===== src/rtl/layer1_feeder_pkg.sv =====
// Shared definitions for the layer-1 feeder: default lane geometry, the tap
// index width and the controller state encoding.
package layer1_feeder_pkg;

  localparam int LANES  = 10;  // pixel lanes presented to the MAC array
  localparam int DATA_W = 16;  // width of one pixel lane, the weight and one result lane
  localparam int TAP_W  = 8;   // tap index width; covers NUM_TAPS up to 255

  typedef enum logic [2:0] {
    IDLE,
    CLEAR,
    RUN,
    CAPTURE,
    HOLD
  } state_e;

endpackage


===== src/rtl/layer1_feeder_if.sv =====
// Result handshake between the feeder and whatever consumes the captured
// column of sums.
//   result       LANES*DATA_W  captured sums, lane 0 in the low bits
//   result_valid 1             result is held and may be taken
//   result_ready 1             consumer takes the result on valid && ready
interface layer1_feeder_if #(
  parameter int LANES  = layer1_feeder_pkg::LANES,
  parameter int DATA_W = layer1_feeder_pkg::DATA_W
) ();

  logic [LANES*DATA_W-1:0] result;
  logic                    result_valid;
  logic                    result_ready;

  modport master (
    output result,
    output result_valid,
    input  result_ready
  );

  modport slave (
    input  result,
    input  result_valid,
    output result_ready
  );

endinterface


===== src/rtl/feeder_tap_counter.sv =====
// Tap counter for the RUN phase.
//   clk, reset  clock, asynchronous active-high reset
//   en          advance one tap this cycle
//   tap         current tap index, 0..NUM_TAPS-1
//   last        current tap is the final one
// The index returns to 0 after the last tap so every pass starts at tap 0.
module feeder_tap_counter #(
  parameter int NUM_TAPS = 9,
  parameter int TAP_W    = 8
) (
  input  logic             clk,
  input  logic             reset,
  input  logic             en,
  output logic [TAP_W-1:0] tap,
  output logic             last
);

  logic [TAP_W-1:0] tap_q, tap_d;

  assign last = (tap_q == TAP_W'(NUM_TAPS - 1));
  assign tap  = tap_q;

  always_comb begin
    tap_d = tap_q;
    if (en) tap_d = last ? '0 : tap_q + TAP_W'(1);
  end

  // NOTE: state registers use non-blocking assignments so every flop samples
  // values from before the edge, independent of statement order.
  always_ff @(posedge clk or posedge reset) begin
    if (reset) tap_q <= '0;
    else       tap_q <= tap_d;
  end

endmodule


===== src/rtl/layer1_feeder.sv =====
// Layer-1 feeder: streams NUM_TAPS pixel/weight pairs from two memories into
// a MAC array, then captures the array's column of sums and offers it on a
// valid/ready handshake.
//   clk, reset         clock, asynchronous active-high reset
//   start              begin a pass (only honoured in IDLE)
//   px_base, w_base    first pixel/weight addresses, captured on start
//   px_addr, w_addr    memory read addresses (data returns one cycle later)
//   px_data, w_data    memory read data
//   pixels, weight     operands to the MAC array (zero outside RUN)
//   acc_clr            clears the MAC accumulators (CLEAR only)
//   column             accumulated sums from the MAC array
//   res_if             result / result_valid / result_ready handshake
//   busy               high in every state except IDLE
module layer1_feeder #(
  parameter int LANES    = layer1_feeder_pkg::LANES,
  parameter int DATA_W   = layer1_feeder_pkg::DATA_W,
  parameter int NUM_TAPS = 9,
  parameter int ADDR_W   = 8
) (
  input  logic                    clk,
  input  logic                    reset,
  input  logic                    start,
  input  logic [ADDR_W-1:0]       px_base,
  input  logic [ADDR_W-1:0]       w_base,
  output logic [ADDR_W-1:0]       px_addr,
  output logic [ADDR_W-1:0]       w_addr,
  input  logic [LANES*DATA_W-1:0] px_data,
  input  logic [DATA_W-1:0]       w_data,
  output logic [LANES*DATA_W-1:0] pixels,
  output logic [DATA_W-1:0]       weight,
  output logic                    acc_clr,
  input  logic [LANES*DATA_W-1:0] column,
  layer1_feeder_if.master         res_if,
  output logic                    busy
);

  import layer1_feeder_pkg::*;

  state_e                  state_q, state_d;
  logic [ADDR_W-1:0]       px_base_q, px_base_d;
  logic [ADDR_W-1:0]       w_base_q, w_base_d;
  logic [LANES*DATA_W-1:0] result_q, result_d;

  logic [TAP_W-1:0]  tap_idx;
  logic              tap_last;
  logic              tap_en;
  logic [ADDR_W-1:0] tap_off;

  feeder_tap_counter #(
    .NUM_TAPS (NUM_TAPS),
    .TAP_W    (TAP_W)
  ) u_tap_counter (
    .clk   (clk),
    .reset (reset),
    .en    (tap_en),
    .tap   (tap_idx),
    .last  (tap_last)
  );

  // While tap i is consumed, fetch tap i+1. On the last tap the address stays
  // on the final operand, so nothing past the pass's window is ever read.
  assign tap_off = tap_last ? ADDR_W'(tap_idx) : ADDR_W'(tap_idx) + ADDR_W'(1);

  // NOTE: every signal written here gets a default first, so no path through
  // the case statement can leave one unassigned and infer a latch.
  always_comb begin
    state_d   = state_q;
    px_base_d = px_base_q;
    w_base_d  = w_base_q;
    result_d  = result_q;
    tap_en    = 1'b0;
    acc_clr   = 1'b0;
    pixels    = '0;
    weight    = '0;
    px_addr   = '0;
    w_addr    = '0;

    case (state_q)
      IDLE: begin
        if (start) begin
          px_base_d = px_base;
          w_base_d  = w_base;
          state_d   = CLEAR;
        end
      end
      CLEAR: begin
        acc_clr = 1'b1;
        px_addr = px_base_q;
        w_addr  = w_base_q;
        state_d = RUN;
      end
      RUN: begin
        tap_en  = 1'b1;
        pixels  = px_data;
        weight  = w_data;
        px_addr = px_base_q + tap_off;
        w_addr  = w_base_q + tap_off;
        if (tap_last) state_d = CAPTURE;
      end
      CAPTURE: begin
        // The last product was accumulated on the edge that entered CAPTURE.
        result_d = column;
        state_d  = HOLD;
      end
      HOLD: begin
        if (res_if.result_ready) state_d = IDLE;
      end
      default: state_d = IDLE;
    endcase
  end

  always_ff @(posedge clk or posedge reset) begin
    if (reset) begin
      state_q   <= IDLE;
      px_base_q <= '0;
      w_base_q  <= '0;
      result_q  <= '0;
    end else begin
      state_q   <= state_d;
      px_base_q <= px_base_d;
      w_base_q  <= w_base_d;
      result_q  <= result_d;
    end
  end

  assign busy                = (state_q != IDLE);
  assign res_if.result_valid = (state_q == HOLD);
  assign res_if.result       = result_q;

endmodule


===== src/flat_wrapper.sv =====
// flat-port wrapper written by rule: the top's interface ports become plain ports
module layer1_feeder_flat import layer1_feeder_pkg::*;
#(
  parameter int LANES    = layer1_feeder_pkg::LANES,
  parameter int DATA_W   = layer1_feeder_pkg::DATA_W,
  parameter int NUM_TAPS = 9,
  parameter int ADDR_W   = 8
)
  (clk, reset, start, px_base, w_base, px_addr, w_addr, px_data, w_data, pixels, weight, acc_clr, column, busy, res_if_result, res_if_result_valid, res_if_result_ready);
  layer1_feeder_if #(.LANES(LANES), .DATA_W(DATA_W)) res_if_i ();
  input  logic clk;
  input  logic reset;
  input  logic start;
  input  logic [ADDR_W-1:0] px_base;
  input  logic [ADDR_W-1:0] w_base;
  output logic [ADDR_W-1:0] px_addr;
  output logic [ADDR_W-1:0] w_addr;
  input  logic [LANES*DATA_W-1:0] px_data;
  input  logic [DATA_W-1:0] w_data;
  output logic [LANES*DATA_W-1:0] pixels;
  output logic [DATA_W-1:0] weight;
  output logic acc_clr;
  input  logic [LANES*DATA_W-1:0] column;
  output logic busy;
  output wire logic [$bits(res_if_i.result)-1:0] res_if_result;
  output wire logic [$bits(res_if_i.result_valid)-1:0] res_if_result_valid;
  input wire logic [$bits(res_if_i.result_ready)-1:0] res_if_result_ready;
  assign res_if_result = res_if_i.result;
  assign res_if_result_valid = res_if_i.result_valid;
  assign res_if_i.result_ready = res_if_result_ready;
  layer1_feeder #(.LANES(LANES), .DATA_W(DATA_W), .NUM_TAPS(NUM_TAPS), .ADDR_W(ADDR_W)) u_core (.clk(clk), .reset(reset), .start(start), .px_base(px_base), .w_base(w_base), .px_addr(px_addr), .w_addr(w_addr), .px_data(px_data), .w_data(w_data), .pixels(pixels), .weight(weight), .acc_clr(acc_clr), .column(column), .res_if(res_if_i), .busy(busy));
endmodule

===== config.mk =====
export PLATFORM = asap7
export DESIGN_NAME = layer1_feeder_flat
export DESIGN_NICKNAME = d
export VERILOG_FILES = /design/src/rtl/layer1_feeder_pkg.sv /design/src/rtl/layer1_feeder_if.sv /design/src/rtl/feeder_tap_counter.sv /design/src/rtl/layer1_feeder.sv /design/src/flat_wrapper.sv
export SDC_FILE = /design/constraint.sdc
export NUM_CORES = 1
export LEC_CHECK = 0
export ABC_AREA = 1
export BUFFER_PORTS_ARGS = -buffer_cell BUFx2_ASAP7_75t_R
export CORE_MARGIN = 0.5
export CORE_UTILIZATION = 25
export CORNER = BC
export CTS_BUF_LIST = BUFx4_ASAP7_75t_R BUFx8_ASAP7_75t_R
export DETAILED_ROUTE_END_ITERATION = 10
export GPL_TIMING_DRIVEN = 0
export HOLD_SLACK_MARGIN = 3.0
export SETUP_SLACK_MARGIN = 50.0
export SYNTH_ARGS = -nofsm -noshare
export SYNTH_HDL_FRONTEND = slang
export SYNTH_SLANG_ARGS = --single-unit

===== constraint.sdc =====
# times in ps, capacitances in fF
create_clock -name clk -period 440 [get_ports clk]
set_clock_uncertainty 10 [all_clocks]
set_input_delay 88 -clock clk [delete_from_list [all_inputs] [get_ports clk]]
set_output_delay 88 -clock clk [all_outputs]
set_load 1 [all_outputs]

* Word-level counts from Yosys, hierarchy flattened
Cells that the tools add are included.
** Storage, ports and cells
- Logic and storage cells :: 32
- Input bits :: 356
- Register bits after elaboration :: 187
- Output and inout bits :: 355
** Cells by class
- Add/subtract/negate cells :: 3
- Reductions and logical operators :: 4
- Multiplexer cells :: 12
- Eq/ne operators :: 8
** Operator list (number)
- $mux 160 :: 1
- $pmux 8 s2 :: 2
- $add 8x8->8 :: 2
- $mux 16 :: 1
- $mux 8 :: 2
- $pmux 3 s5 :: 1
- $mux 3 :: 3
- $add 8x1->8 const B :: 1
- $eq 8x4->1 const B :: 1
- $eq 3x2->1 const B :: 2
- $ne 2x1->1 const B :: 2
- $eq 3x1->1 const B :: 1
- $eq 3x3->1 const B :: 1
- $logic_not 3->1 :: 1
- $reduce_and 3->1 :: 1
- $reduce_bool 3->1 :: 1
- $mux 1 :: 2
- $ne 2x2->1 const B :: 1
- $reduce_and 2->1 :: 1

* Logic depth before layout (Yosys ltp)
Gate-level depths: netlist of the first run.
- Depth after elaboration :: 4
- Depth in mapped cells :: 14
- Mapped depth without buffers :: 13

* Hierarchy
A second synthesis of the first run with hierarchy kept.
** Second synthesis, totals
- Cell total of the unflattened synthesis :: 1192
- Area total of the unflattened synthesis :: 152.755 µm²
** By module, submodules not included
- layer1_feeder :: cells an instance 1138, times used 1, area each 145.348 µm², sequential area each 67.855 µm²
- feeder_tap_counter :: cells an instance 54, times used 1, area each 7.407 µm², sequential area each 3.033 µm²

* Worst setup path after synthesis of the first run
No wires, ideal clock.
- Kind :: register to output
- Start :: reg u_core.u_tap_counter.tap_q[4] (netlist: u_core.u_tap_counter.tap[4])
- End :: out w_addr[6]
- Slack :: 105.1 ps
- Data arrival time :: 236.9 ps
- Cell stages (with the launch flop) :: 15
- Data required time :: 342.0 ps
- Path buffers :: 1
- Cell sequence :: DFFASRHQNx1 > BUFx3 > INVx1 > NOR3x1 > AOI21x1 > NAND2x1 > INVx1 > FAx1 > INVx1 > NAND3x1 > AOI21x1 > NAND2x1 > AOI21x1 > AND2x2 > OAI21x1
** Between the ends
- Longest elaborated chain between the ends :: 4
- Elaborated cells between the ends (all ways) :: 5
- Classes of those cells :: 2 x add/sub; 1 x eq/ne; 2 x mux
** Ends and longest elaborated chain
- start, declared :: line feeder_tap_counter.sv:18 : logic [TAP_W-1:0] tap_q, tap_d;
- start signal, assigned :: line feeder_tap_counter.sv:32 : else tap_q <= tap_d;
- $add 8x1->8 / $eq 8x4->1 (equally long branches) :: line layer1_feeder.sv:62, feeder_tap_counter.sv:20
- $mux 8 (*) :: line layer1_feeder.sv:62 : assign tap_off = tap_last ? ADDR_W'(tap_idx) : ADDR_W'(tap_idx) + ADDR_W'(1);
- $add 8x8->8 (*) :: line layer1_feeder.sv:97 : w_addr = w_base_q + tap_off;
- $pmux 8 s2 (*) :: line layer1_feeder.sv:78 : case (state_q)
- end, declared :: line flat_wrapper.sv:17 : output logic [ADDR_W-1:0] w_addr;
Every way passes the cells marked *; elsewhere a longest branch is shown, timed or not.

* Final worst setup path of the first run
- Start :: reg u_core.u_tap_counter.tap_q[6] (netlist: u_core.u_tap_counter.tap[6])
- End :: out w_addr[4]
** Between the ends
- Longest elaborated chain between the ends :: 4
** Ends and longest elaborated chain
- $eq 8x4->1 :: line feeder_tap_counter.sv:20 : assign last = (tap_q == TAP_W'(NUM_TAPS - 1));
- $mux 8 :: line layer1_feeder.sv:62
- $add 8x8->8 :: line layer1_feeder.sv:97
- $pmux 8 s2 :: line layer1_feeder.sv:78
Every way passes these cells.

==> impl_metrics.py, run 1 <==
metrics = {
    "status": {
        "status": "finished, final reports clean",
    },
    "synthesis": {
        "netlist_area_sq_um": 153,
        "synth_compound_area_share_pct": 15.1,
        "syn_avg_cell_area_sq_um": 0.129,
        "synth_fa_ha_area_share_pct": 0.267,
        "ys_ff_latch": 187,
        "synth_cells": 1186,
        "yosys.area_share.simple_pct": 26.3,
        "yosys.area_share.xor_xnor_pct": 1.72,
        "synth.distinct_cells": 31,
        "synth-main-ff-cell": "DFFASRHQNx1",
        "synth-warning-count": 1,
        "synth_comb_area_leader": "simple AND/OR/NAND/NOR gates",
        "synth-async-reset-ratio_pct": 100,
        "yosysSeqAreaShare_pct": 46.4,
    },
    "power": {
        "p_per_area_nw_per_um2": 18700,
        "pwr-share-comb_pct": 61.9,
        "p_leak_uw": 0.121,
        "fin_total_pwr_uw": 4270,
        "clockPowerShare_pct": 11.3,
        "power_frac_seq_pct": 26.8,
        "p_switching_uw": 1740,
        "vdd_ir_drop_max_mv": 3.72,
        "switching_share_pct": 40.7,
        "internal-power_uw": 2530,
    },
    "routing": {
        "wl_per_cell_um": 2.47,
        "wl_um": 5770,
        "dr.pass1.iters": 3,
        "vias": 15111,
        "viasPerCell": 6.48,
        "drc": 0,
        "ant_nets": 0,
        "drt_first_iter_violations": 268,
    },
    "die": {
        "fp.coreArea_sq_um": 606,
        "fp.dieW_um": 25.7,
        "start_util_pct": 25.2,
        "dieArea_sq_um": 662,
        "die_h_um": 25.7,
        "rows": 91,
        "ios": 711,
    },
    "timing": {
        "setup_viol": 0,
        "fin_crit_ps": 403,
        "fmax_mhz": 2480,
        "setup_slack_ps": 36.9,
        "period_share_pct": 91.6,
        "fin_setup_tns_ps": 0,
        "rsz0062_at_grt": "yes",
        "tightest_slew_ps": 137,
        "hold_viol": 0,
        "drv_slew": 0,
        "max_slew_margin_pct": 57.3,
    },
    "setup_path": {
        "startpoint": "u_core.u_tap_counter.tap[6]$_DFFE_PP0P_",
        "crit_arrival_ps": 305,
        "r2r_slack_ps": 185,
        "rr_startpoint": "u_core.state_q[1]$_DFFE_PP0P_",
        "critPathMaxFanout": 4,
        "worst_ep_required_time_ps": 342,
        "worstSetupPathType": "register to output pin",
        "endpoint_kind": "output pin",
        "crit_end": "w_addr[4]",
        "crit_path_cell_trace": "INVx2 -> NOR3x1 -> AOI21x1 -> NAND2x1 -> INVx1 -> FAx1 -> INVx1 -> NAND3x1 -> AOI21x1 -> BUFx3 -> XOR2x2 -> AO22x2 -> BUFx3",
        "critPathLaunchType": "register",
        "slowest_delay_ps": 47,
        "timing.rr.end": "u_core.res_if.result[131]$_DFFE_PP0P_",
        "slowest_stage": "DFFASRHQNx1",
        "worstRegToRegCells": 6,
    },
    "clock_network": {
        "cts_root_buf": "BUFx8",
        "clockBufferDepth": 2,
        "postCtsHoldBufs": 0,
        "h-tree-depth": 4,
        "cts_tree": "done",
        "clock_latency_ps": 51,
        "clk_pin_slew_ps": 17,
        "cts.sinks": 187,
        "cts_inserted_buffers": 17,
    },
    "grt": {
        "grt_pass1_wl_um": 8290,
        "grt_max_degree": 74,
        "gr-usage-all-layers_pct": 10.2,
        "grt_pass1_vias": 13827,
        "globalRouteOverflowTotal": 0,
    },
    "finish": {
        "multi_input_area_sq_um": 66.7,
        "final-seq-area_sq_um": 70.9,
        "nFillCells": 3040,
        "layout-drive-gt1-share_pct": 50.2,
        "area_growth_pct": 49.3,
        "final_util_pct": 37.6,
        "postLayoutCellArea_sq_um": 228,
        "antenna_cells": 0,
        "nNetsFinal": 2494,
    },
    "place": {
        "dp_slack_ps": 62.1,
        "dpl.hpwl_um": 4800,
        "portBuffers": 709,
        "dpl_cell_area_sq_um": 219,
        "finalWeightedCongestion": 0.792,
    },
    "run": {
        "maxCapViolations": 0,
    },
    "hold_path": {
        "hp-class": "input pin to asynchronous set/reset pin",
    },
}
## placed cells by master (no fill, tap or decap), types with 2 or more instances in the layout
cell          count
INVx5             4
INVx3             2
NOR2x1           18
AND3x1          180
XOR2x1            3
AO21x1          188
NOR3x1            5
BUFx16f           2
NAND2x1          30
AND2x2          185
BUFx8            18
NAND2x2           6
NOR2x2            4
NAND3x1           9
INVx4             5
CKINVDCx5p33      2
OAI21x1          24
XNOR2x2           2
TIEHIx1         187
BUFx6f            5
AO32x1            7
AOI21x1          19
BUFx2           781
CKINVDCx6p67      2
INVx1           203
CKINVDCx8         2
XOR2x2           10
AO22x1            3
DFFASRHQNx1     187
OR4x1             2
BUFx3            42
INVx2             3
FAx1              2
## cell usage after synthesis (2+ instances only)
cell / count / area (sq um)
AND2x2: 185 / 16.2
NOR2x2: 4 / 0.583
OAI21x1: 24 / 2.80
NAND2x1: 33 / 2.89
INVx2: 2 / 0.117
NOR3x1: 6 / 0.962
AOI21x1: 19 / 2.22
BUFx3: 2 / 0.175
INVx1: 206 / 9.01
AND3x1: 180 / 15.7
BUFx2: 81 / 5.90
AO21x1: 188 / 16.4
BUFx6f: 2 / 0.292
DFFASRHQNx1: 187 / 70.9
AO32x1: 7 / 0.816
XOR2x1: 3 / 0.525
NAND3x1: 9 / 1.44
XOR2x2: 10 / 1.60
AO22x1: 4 / 0.525
NOR2x1: 18 / 1.57
XNOR2x2: 2 / 0.321
NAND2x2: 3 / 0.437
FAx1: 2 / 0.408
OR4x1: 2 / 0.204
## power groups by stage
| stage | clock, uW | sequential [uW] | combinational, uW |
|---|---|---|---|
| 5_1_grt | 512 | 1160 | 2760 |
| 6_report | 484 | 1140 | 2640 |
| 3_3_place_gp | 0 | 1160 | 2540 |
| 4_1_cts | 491 | 1140 | 2620 |
| 2_1_floorplan | 0 | 1150 | 1710 |
| 3_5_place_dp | 0 | 1160 | 2560 |
## worst min path at each step
stage / start / end / slack (ps) / depth (start not counted)
after floorplan: u_core.res_if.result[119]$_DFFE_PP0P_ / u_core.res_if.result[119]$_DFFE_PP0P_ / 39 / 2
after global placement: u_core.res_if.result[87]$_DFFE_PP0P_ / u_core.res_if.result[87]$_DFFE_PP0P_ / 38 / 2
after detailed placement: u_core.res_if.result[155]$_DFFE_PP0P_ / u_core.res_if.result[155]$_DFFE_PP0P_ / 37 / 2
after CTS: u_core.res_if.result[83]$_DFFE_PP0P_ / u_core.res_if.result[83]$_DFFE_PP0P_ / 38 / 2
after global routing: reset / u_core.res_if.result[27]$_DFFE_PP0P_ / 35 / 2
final: reset / u_core.res_if.result[28]$_DFFE_PP0P_ / 37 / 2
## metal layers
metal	share of wire [%]	wire (um)	vias up	global-route usage, %
M1	-	-	5442	-
M2	38	2180	7685	23.3
M3	35	1990	1439	14.5
M4	18	1030	513	8.12
M5	8.5	488	24	5.36
M6	1.2	71	8	1.20
M7	0.017	1	-	0
## worst max-delay path: cells and delay by family (launching register included)
kind	cells	cell delay, ps
and+or+nand+nor	3	43
adders and majority gates	1	14
AOI/OAI and AO/OA	3	50
xor gates and xnor gates	1	23
DFF	1	47
buffers and inverters	5	74
## logic make-up after synthesis
logic type	after synthesis
buf+inv	294
other cells	1
fa+ha+maj	2
flops	187
xor+xnor	16
compound gates	244
simple gates	442
## sequential cells by signal, summed over array words and instances, names as in the netlist
register,cells
u_core.px_base_q,8
u_core.state_q,3
u_core.res_if.result,160
u_core.u_tap_counter.tap,8
u_core.w_base_q,8
## timing repair
action	4_1_cts	5_1_grt
gates resized for setup	16	7
setup buffers	17	17
pin swaps	24	27
setup endpoints to repair	11	12
## stage by stage
stage / hold slack, ps / std cells
after global placement: 37.7 / 2263
after detailed placement: 37.4 / 2265
after global routing: 35.0 / 2331
after CTS: 38.0 / 2314
after floorplan: 38.8 / 1372
final: 36.8 / 2331
## final cells by class
cell class / count / share of cell area (%)
Tap cell: 182 / 2.33
Inverter: 209 / 4.08
Buffer: 85 / 2.82
Sequential cell: 187 / 31.1
Multi-Input combinational cell: 704 / 29.2
Clock inverter: 14 / 1.19
Timing Repair Buffer: 745 / 24.3
Clock buffer: 18 / 1.38
Tie cell: 187 / 3.58
Power figures use the tool's default switching activity.
==> run 2: changes to the inputs <==
--- a/config.mk
+++ b/config.mk
@@ -7,11 +7,11 @@
 export LEC_CHECK = 0
 export ABC_AREA = 1
 export BUFFER_PORTS_ARGS = -buffer_cell BUFx2_ASAP7_75t_R
-export CORE_MARGIN = 0.5
-export CORE_UTILIZATION = 25
+export CORE_AREA = 0.5 0.5 24.1 24.3
 export CORNER = BC
 export CTS_BUF_LIST = BUFx4_ASAP7_75t_R BUFx8_ASAP7_75t_R
 export DETAILED_ROUTE_END_ITERATION = 10
+export DIE_AREA = 0 0 24.6 24.8
 export GPL_TIMING_DRIVEN = 0
 export HOLD_SLACK_MARGIN = 3.0
 export SETUP_SLACK_MARGIN = 50.0
==> run 2 against run 1 <==
Compared with the run above:
- register-to-register slack got worse by 8 ps
- maximum frequency shrank 0.55%
- utilization up 2.9 points
- via count is 1.5% lower
- critical path depth up 2
- sequential share of layout area rose by 0.20 points
- total power is 0.82% lower
- die area shrank 7.8%
- final area is 0.63% lower
- sequential power hardly changed
==> impl_metrics.py, run 2 (same netlist as run 1, synthesis figures left out) <==
metrics = {
    "clock_network": {
        "clk_pin_slew_ps": 16,
        "cts_root_buf": "BUFx8",
        "cts.sinks": 187,
        "clockBufferDepth": 2,
        "postCtsHoldBufs": 0,
        "cts_inserted_buffers": 17,
        "cts_tree": "done",
        "clock_latency_ps": 56,
        "h-tree-depth": 4,
    },
    "place": {
        "dpl.hpwl_um": 4810,
        "portBuffers": 709,
        "dpl_cell_area_sq_um": 218,
        "dp_cells": 2259,
        "finalWeightedCongestion": 0.847,
    },
    "routing": {
        "dr.pass1.iters": 3,
        "m2_length_um": 2110,
        "wl_per_cell_um": 2.49,
        "m3_length_um": 2000,
        "drt_first_iter_violations": 182,
        "wl_um": 5770,
        "dr_wl_m4_um": 1130,
        "viasPerCell": 6.42,
        "vias": 14884,
        "drc": 0,
        "ant_nets": 0,
    },
    "finish": {
        "stdcell_count": 2319,
        "postLayoutCellArea_sq_um": 227,
        "nNetsFinal": 2488,
        "layout-drive-gt1-share_pct": 50.1,
        "final_common_cell": "BUFx2",
        "antenna_cells": 0,
        "largest_register_ffs": 160,
        "final_cell_mix": "783 x BUFx2, 203 x INVx1, 188 x AO21x1",
        "area_growth_pct": 48.3,
    },
    "die": {
        "rows": 88,
        "die_h_um": 24.8,
        "fp.dieW_um": 24.6,
        "ios": 711,
        "fp.coreArea_sq_um": 559,
        "dieArea_sq_um": 610,
        "start_util_pct": 27.3,
    },
    "power": {
        "p_leak_uw": 0.120,
        "p_per_area_nw_per_um2": 18700,
        "vdd_ir_drop_max_mv": 4.08,
        "fin_total_pwr_uw": 4240,
    },
    "setup_path": {
        "critPathMaxFanout": 4,
        "critPathLaunchType": "register",
        "worst_ep_required_time_ps": 342,
        "worstSetupPathType": "register to output pin",
        "crit_arrival_ps": 307,
        "r2r_slack_ps": 176,
        "endpoint_kind": "output pin",
        "worstRegToRegCells": 6,
    },
    "grt": {
        "globalRouteOverflowTotal": 0,
        "grt_pass1_vias": 13950,
        "grt_pass1_wl_um": 8300,
        "grt_max_degree": 69,
        "gr-usage-all-layers_pct": 11.2,
    },
    "timing": {
        "period_share_pct": 92.1,
        "fmax_mhz": 2470,
        "hold_viol": 0,
        "fin_setup_tns_ps": 0,
        "tightest_slew_ps": 172,
        "setup_viol": 0,
        "fin_crit_ps": 405,
        "holdWs_ps": 37.7,
        "drv_slew": 0,
        "rsz0062_at_grt": "yes",
        "max_slew_margin_pct": 46.3,
    },
    "run": {
        "maxCapViolations": 0,
    },
    "hold_path": {
        "whs_path_depth": 2,
        "hp-class": "register to register",
    },
    "status": {
        "status": "finished, final reports clean",
    },
}
## run 2: cell types whose count changed in the layout (fill, tap and decap cells not counted), sizes merged
cell,before,now
CKINVDC,6,4
BUF,848,841
INV,217,220
## run 2: final timing paths
kind,startpoint,to
max,u_core.u_tap_counter.tap[2]$_DFFE_PP0P_,px_addr[6]
min,u_core.res_if.result[114]$_DFFE_PP0P_,u_core.res_if.result[114]$_DFFE_PP0P_
max reg2reg,u_core.state_q[1]$_DFFE_PP0P_,u_core.res_if.result[8]$_DFFE_PP0P_
min reg2reg,u_core.res_if.result[114]$_DFFE_PP0P_,u_core.res_if.result[114]$_DFFE_PP0P_
max in group asynchronous,reset,u_core.px_base_q[2]$_DFFE_PP0P_
min in group asynchronous,reset,u_core.res_if.result[21]$_DFFE_PP0P_
## run 2: power by group
part	leakage, uW	switching, uW	internal [uW]	total, uW
registers	0.0211	108	1040	1140
logic	0.0954	1350	1280	2640
clock network	0.00362	256	198	454
## run 2: worst max-delay path: stages, from the launching register on
cell,delay (ps)
DFFASRHQNx1,43
BUFx6f,16
NAND2x2,6
NOR3x1,12
AOI21x1,19
NAND2x1,16
INVx1,12
FAx1,17
INVx1,14
NAND3x1,16
AOI21x1,11
NAND2x1,13
AOI21x1,11
AND2x2,18
OAI21x1,9
BUFx3,14
## run 2: through the flow
stage,utilization (%),setup slack (ps)
global placement,38.9,72.9
floorplan,-,105
CTS,40.3,39.3
finish,40.5,34.7
global route,40.5,21.3
detailed placement,39.1,71.1
## run 2: routing by layer
metal  up-vias  GRT usage (%)  part of all wire [%]
M7           -              0                     0
M6          12           1.10                   1.1
M5          24           5.14                   8.0
M4         502           9.40                    20
M3        1416           16.2                    35
M2        7499           25.4                    37
M1        5431              -                     -
## run 2: repair_timing
item                       in CTS  in global routing
pin swaps                      21                 17
setup endpoints to repair      10                 14
setup buffers                  19                  9
cloned                          0                  0
gates resized for setup        12                  8
## run 2: layout make-up
class,count,area (sq um)
timing repair buffer,739,55.0
inverter,209,9.32
buffer,85,6.44
tap,176,5.13
clock buffer,17,2.97
clock inverter,15,2.16
tie,187,8.18
fill,2882,333
sequential,187,70.9
multi-input combinational,704,66.7
==> run 3: changes to the inputs <==
--- a/config.mk
+++ b/config.mk
@@ -7,14 +7,15 @@
 export LEC_CHECK = 0
 export ABC_AREA = 1
 export BUFFER_PORTS_ARGS = -buffer_cell BUFx2_ASAP7_75t_R
-export CORE_AREA = 0.5 0.5 24.1 24.3
+export CORE_AREA = 1 1 23.1 23.3
 export CORNER = BC
 export CTS_BUF_LIST = BUFx4_ASAP7_75t_R BUFx8_ASAP7_75t_R
 export DETAILED_ROUTE_END_ITERATION = 10
-export DIE_AREA = 0 0 24.6 24.8
+export DIE_AREA = 0 0 24.1 24.3
 export GPL_TIMING_DRIVEN = 0
 export HOLD_SLACK_MARGIN = 3.0
 export SETUP_SLACK_MARGIN = 50.0
+export SLEW_MARGIN = 20
 export SYNTH_ARGS = -nofsm -noshare
 export SYNTH_HDL_FRONTEND = slang
 export SYNTH_SLANG_ARGS = --single-unit
==> run 3 against run 2 <==
Compared with the run above:
- combinational power is essentially flat
- maximum frequency grew 0.27%
- hold slack lost 0.93 ps
- clock power shrank 2%
- final area shrank 0.77%
- first-iteration DRC count grew 17%
- register-to-register slack gained 12 ps
- worst setup slack gained 1.1 ps
- critical path type unchanged
==> impl_metrics.py, run 3 (same netlist as run 1, synthesis figures left out) <==
metrics = {
    "status": {
        "status": "finished, final reports clean",
    },
    "die": {
        "ios": 711,
        "rows": 82,
        "dieArea_sq_um": 586,
        "fp.coreArea_sq_um": 488,
        "die_h_um": 24.3,
        "start_util_pct": 31.3,
        "fp.dieW_um": 24.1,
    },
    "grt": {
        "grt_pass1_wl_um": 8480,
        "grt_pass1_vias": 13484,
        "gr-usage-all-layers_pct": 12.1,
        "grt_max_degree": 71,
        "globalRouteOverflowTotal": 0,
    },
    "routing": {
        "viasPerCell": 6.44,
        "m3_length_um": 2140,
        "dr.pass1.iters": 4,
        "wl_per_cell_um": 2.65,
        "vias": 14811,
        "drc": 0,
        "m2_length_um": 2230,
        "wl_um": 6100,
        "dr_wl_m4_um": 1170,
        "ant_nets": 0,
        "drt_first_iter_violations": 213,
    },
    "power": {
        "p_leak_uw": 0.120,
        "p_per_area_nw_per_um2": 18700,
        "vdd_ir_drop_max_mv": 9.43,
    },
    "finish": {
        "area_growth_pct": 47.2,
        "nFillCells": 2670,
        "largest_register_ffs": 160,
        "postLayoutCellArea_sq_um": 225,
        "nNetsFinal": 2485,
        "antenna_cells": 0,
        "final_cell_mix": "785 x BUFx2, 202 x INVx1, 188 x AO21x1",
        "final_common_cell": "BUFx2",
        "layout-drive-gt1-share_pct": 49.9,
    },
    "setup_path": {
        "critPathLaunchType": "register",
        "rr_startpoint": "u_core.state_q[1]$_DFFE_PP0P_",
        "r2r_slack_ps": 188,
        "worst_ep_required_time_ps": 342,
        "worstRegToRegCells": 6,
        "worstSetupPathType": "register to output pin",
        "timing.rr.end": "u_core.res_if.result[23]$_DFFE_PP0P_",
        "critPathMaxFanout": 4,
        "endpoint_kind": "output pin",
        "crit_arrival_ps": 306,
    },
    "timing": {
        "tightest_slew_ps": 155,
        "max_slew_margin_pct": 51.5,
        "rsz0062_at_grt": "yes",
        "period_share_pct": 91.9,
        "fin_crit_ps": 404,
        "fin_setup_tns_ps": 0,
        "drv_slew": 0,
        "setup_viol": 0,
        "fmax_mhz": 2470,
        "hold_viol": 0,
    },
    "run": {
        "maxCapViolations": 0,
    },
    "clock_network": {
        "cts_inserted_buffers": 17,
        "h-tree-depth": 4,
        "cts_tree": "done",
        "cts.sinks": 187,
        "cts_root_buf": "BUFx8",
        "clk_pin_slew_ps": 14,
        "clockBufferDepth": 2,
        "clock_latency_ps": 54,
        "postCtsHoldBufs": 0,
    },
    "place": {
        "dpl_cell_area_sq_um": 218,
        "dpl.hpwl_um": 5110,
        "finalWeightedCongestion": 0.842,
        "portBuffers": 709,
    },
    "hold_path": {
        "hp-class": "input pin to asynchronous set/reset pin",
    },
}
## run 3: cell count changes in the layout (fill, tap and decap cells not counted), sizes merged
cell     previous run  this run
BUF               841       843
CKINVDC             4         0
INV               220       216
## run 3: area by class of cell
class	count	area (sq um)	area share (%)
plain buffers	85	6.43	2.86
clock buffers	22	3.63	1.61
clock inverters	7	0.539	0.240
inverters	209	9.35	4.15
multi-input cells	704	66.6	29.6
flip-flops and latches	187	70.9	31.5
well taps	164	4.78	2.13
tie cells	187	8.18	3.64
repair buffers	736	54.6	24.3
## run 3: repair_timing
item,CTS,global route
hold endpoints to repair,0,0
resized for setup,8,7
pin swaps,14,19
setup buffers,15,10
endpoints found under the setup margin,8,10
## run 3: through the flow
stage / worst slack, ps / hold slack [ps] / cells / util, % / total power [uW]
after global routing: 19.5 / 34.2 / 2301 / 46.1 / 4370
final: 35.8 / 36.7 / 2301 / 46.1 / 4210
after global placement: 72.6 / 37.6 / 2245 / 44.6 / 3710
after CTS: 38.7 / 38.0 / 2291 / 45.9 / 4200
after detailed placement: 73.5 / 37.5 / 2247 / 44.7 / 3720
after floorplan: 105 / 38.8 / 1372 / - / 2860
## run 3: worst max-delay path by stage
| stage | start | endpoint | slack, ps |
|---|---|---|---|
| after floorplan | u_core.u_tap_counter.tap[4]$_DFFE_PP0P_ | w_addr[6] | 105 |
| after global placement | u_core.u_tap_counter.tap[4]$_DFFE_PP0P_ | px_addr[6] | 73 |
| after detailed placement | u_core.u_tap_counter.tap[4]$_DFFE_PP0P_ | px_addr[6] | 74 |
| after CTS | u_core.u_tap_counter.tap[0]$_DFFE_PP0P_ | px_addr[6] | 39 |
| after global routing | u_core.u_tap_counter.tap[2]$_DFFE_PP0P_ | px_addr[6] | 19 |
| final | u_core.u_tap_counter.tap[2]$_DFFE_PP0P_ | px_addr[6] | 36 |
## run 3: where the power goes
part / internal (uW) / switching (uW) / leakage (uW)
Clock: 219 / 224 / 0.00350
Sequential: 1040 / 107 / 0.0211
Combinational: 1270 / 1350 / 0.0950
Total: 2530 / 1680 / 0.120
## run 3: routing by layer
| metal | GRT usage [%] | vias up |
|---|---|---|
| M4 | 10.5 | 464 |
| M2 | 26.9 | 7534 |
| M7 | 0 | - |
| M6 | 0.813 | 8 |
| M1 | - | 5420 |
| M3 | 17.6 | 1357 |
| M5 | 5.57 | 28 |
## run 3: worst max-delay path: stages, from the launching register on
cell         delay (ps)
DFFASRHQNx1          43
BUFx6f               15
NAND2x2               6
NOR3x1               12
AOI21x1              20
NAND2x1              16
INVx1                12
FAx1                 17
INVx1                14
NAND3x1              15
AOI21x1              11
NAND2x1              15
AOI21x1              11
AND2x2               18
OAI21x1               8
BUFx2                16
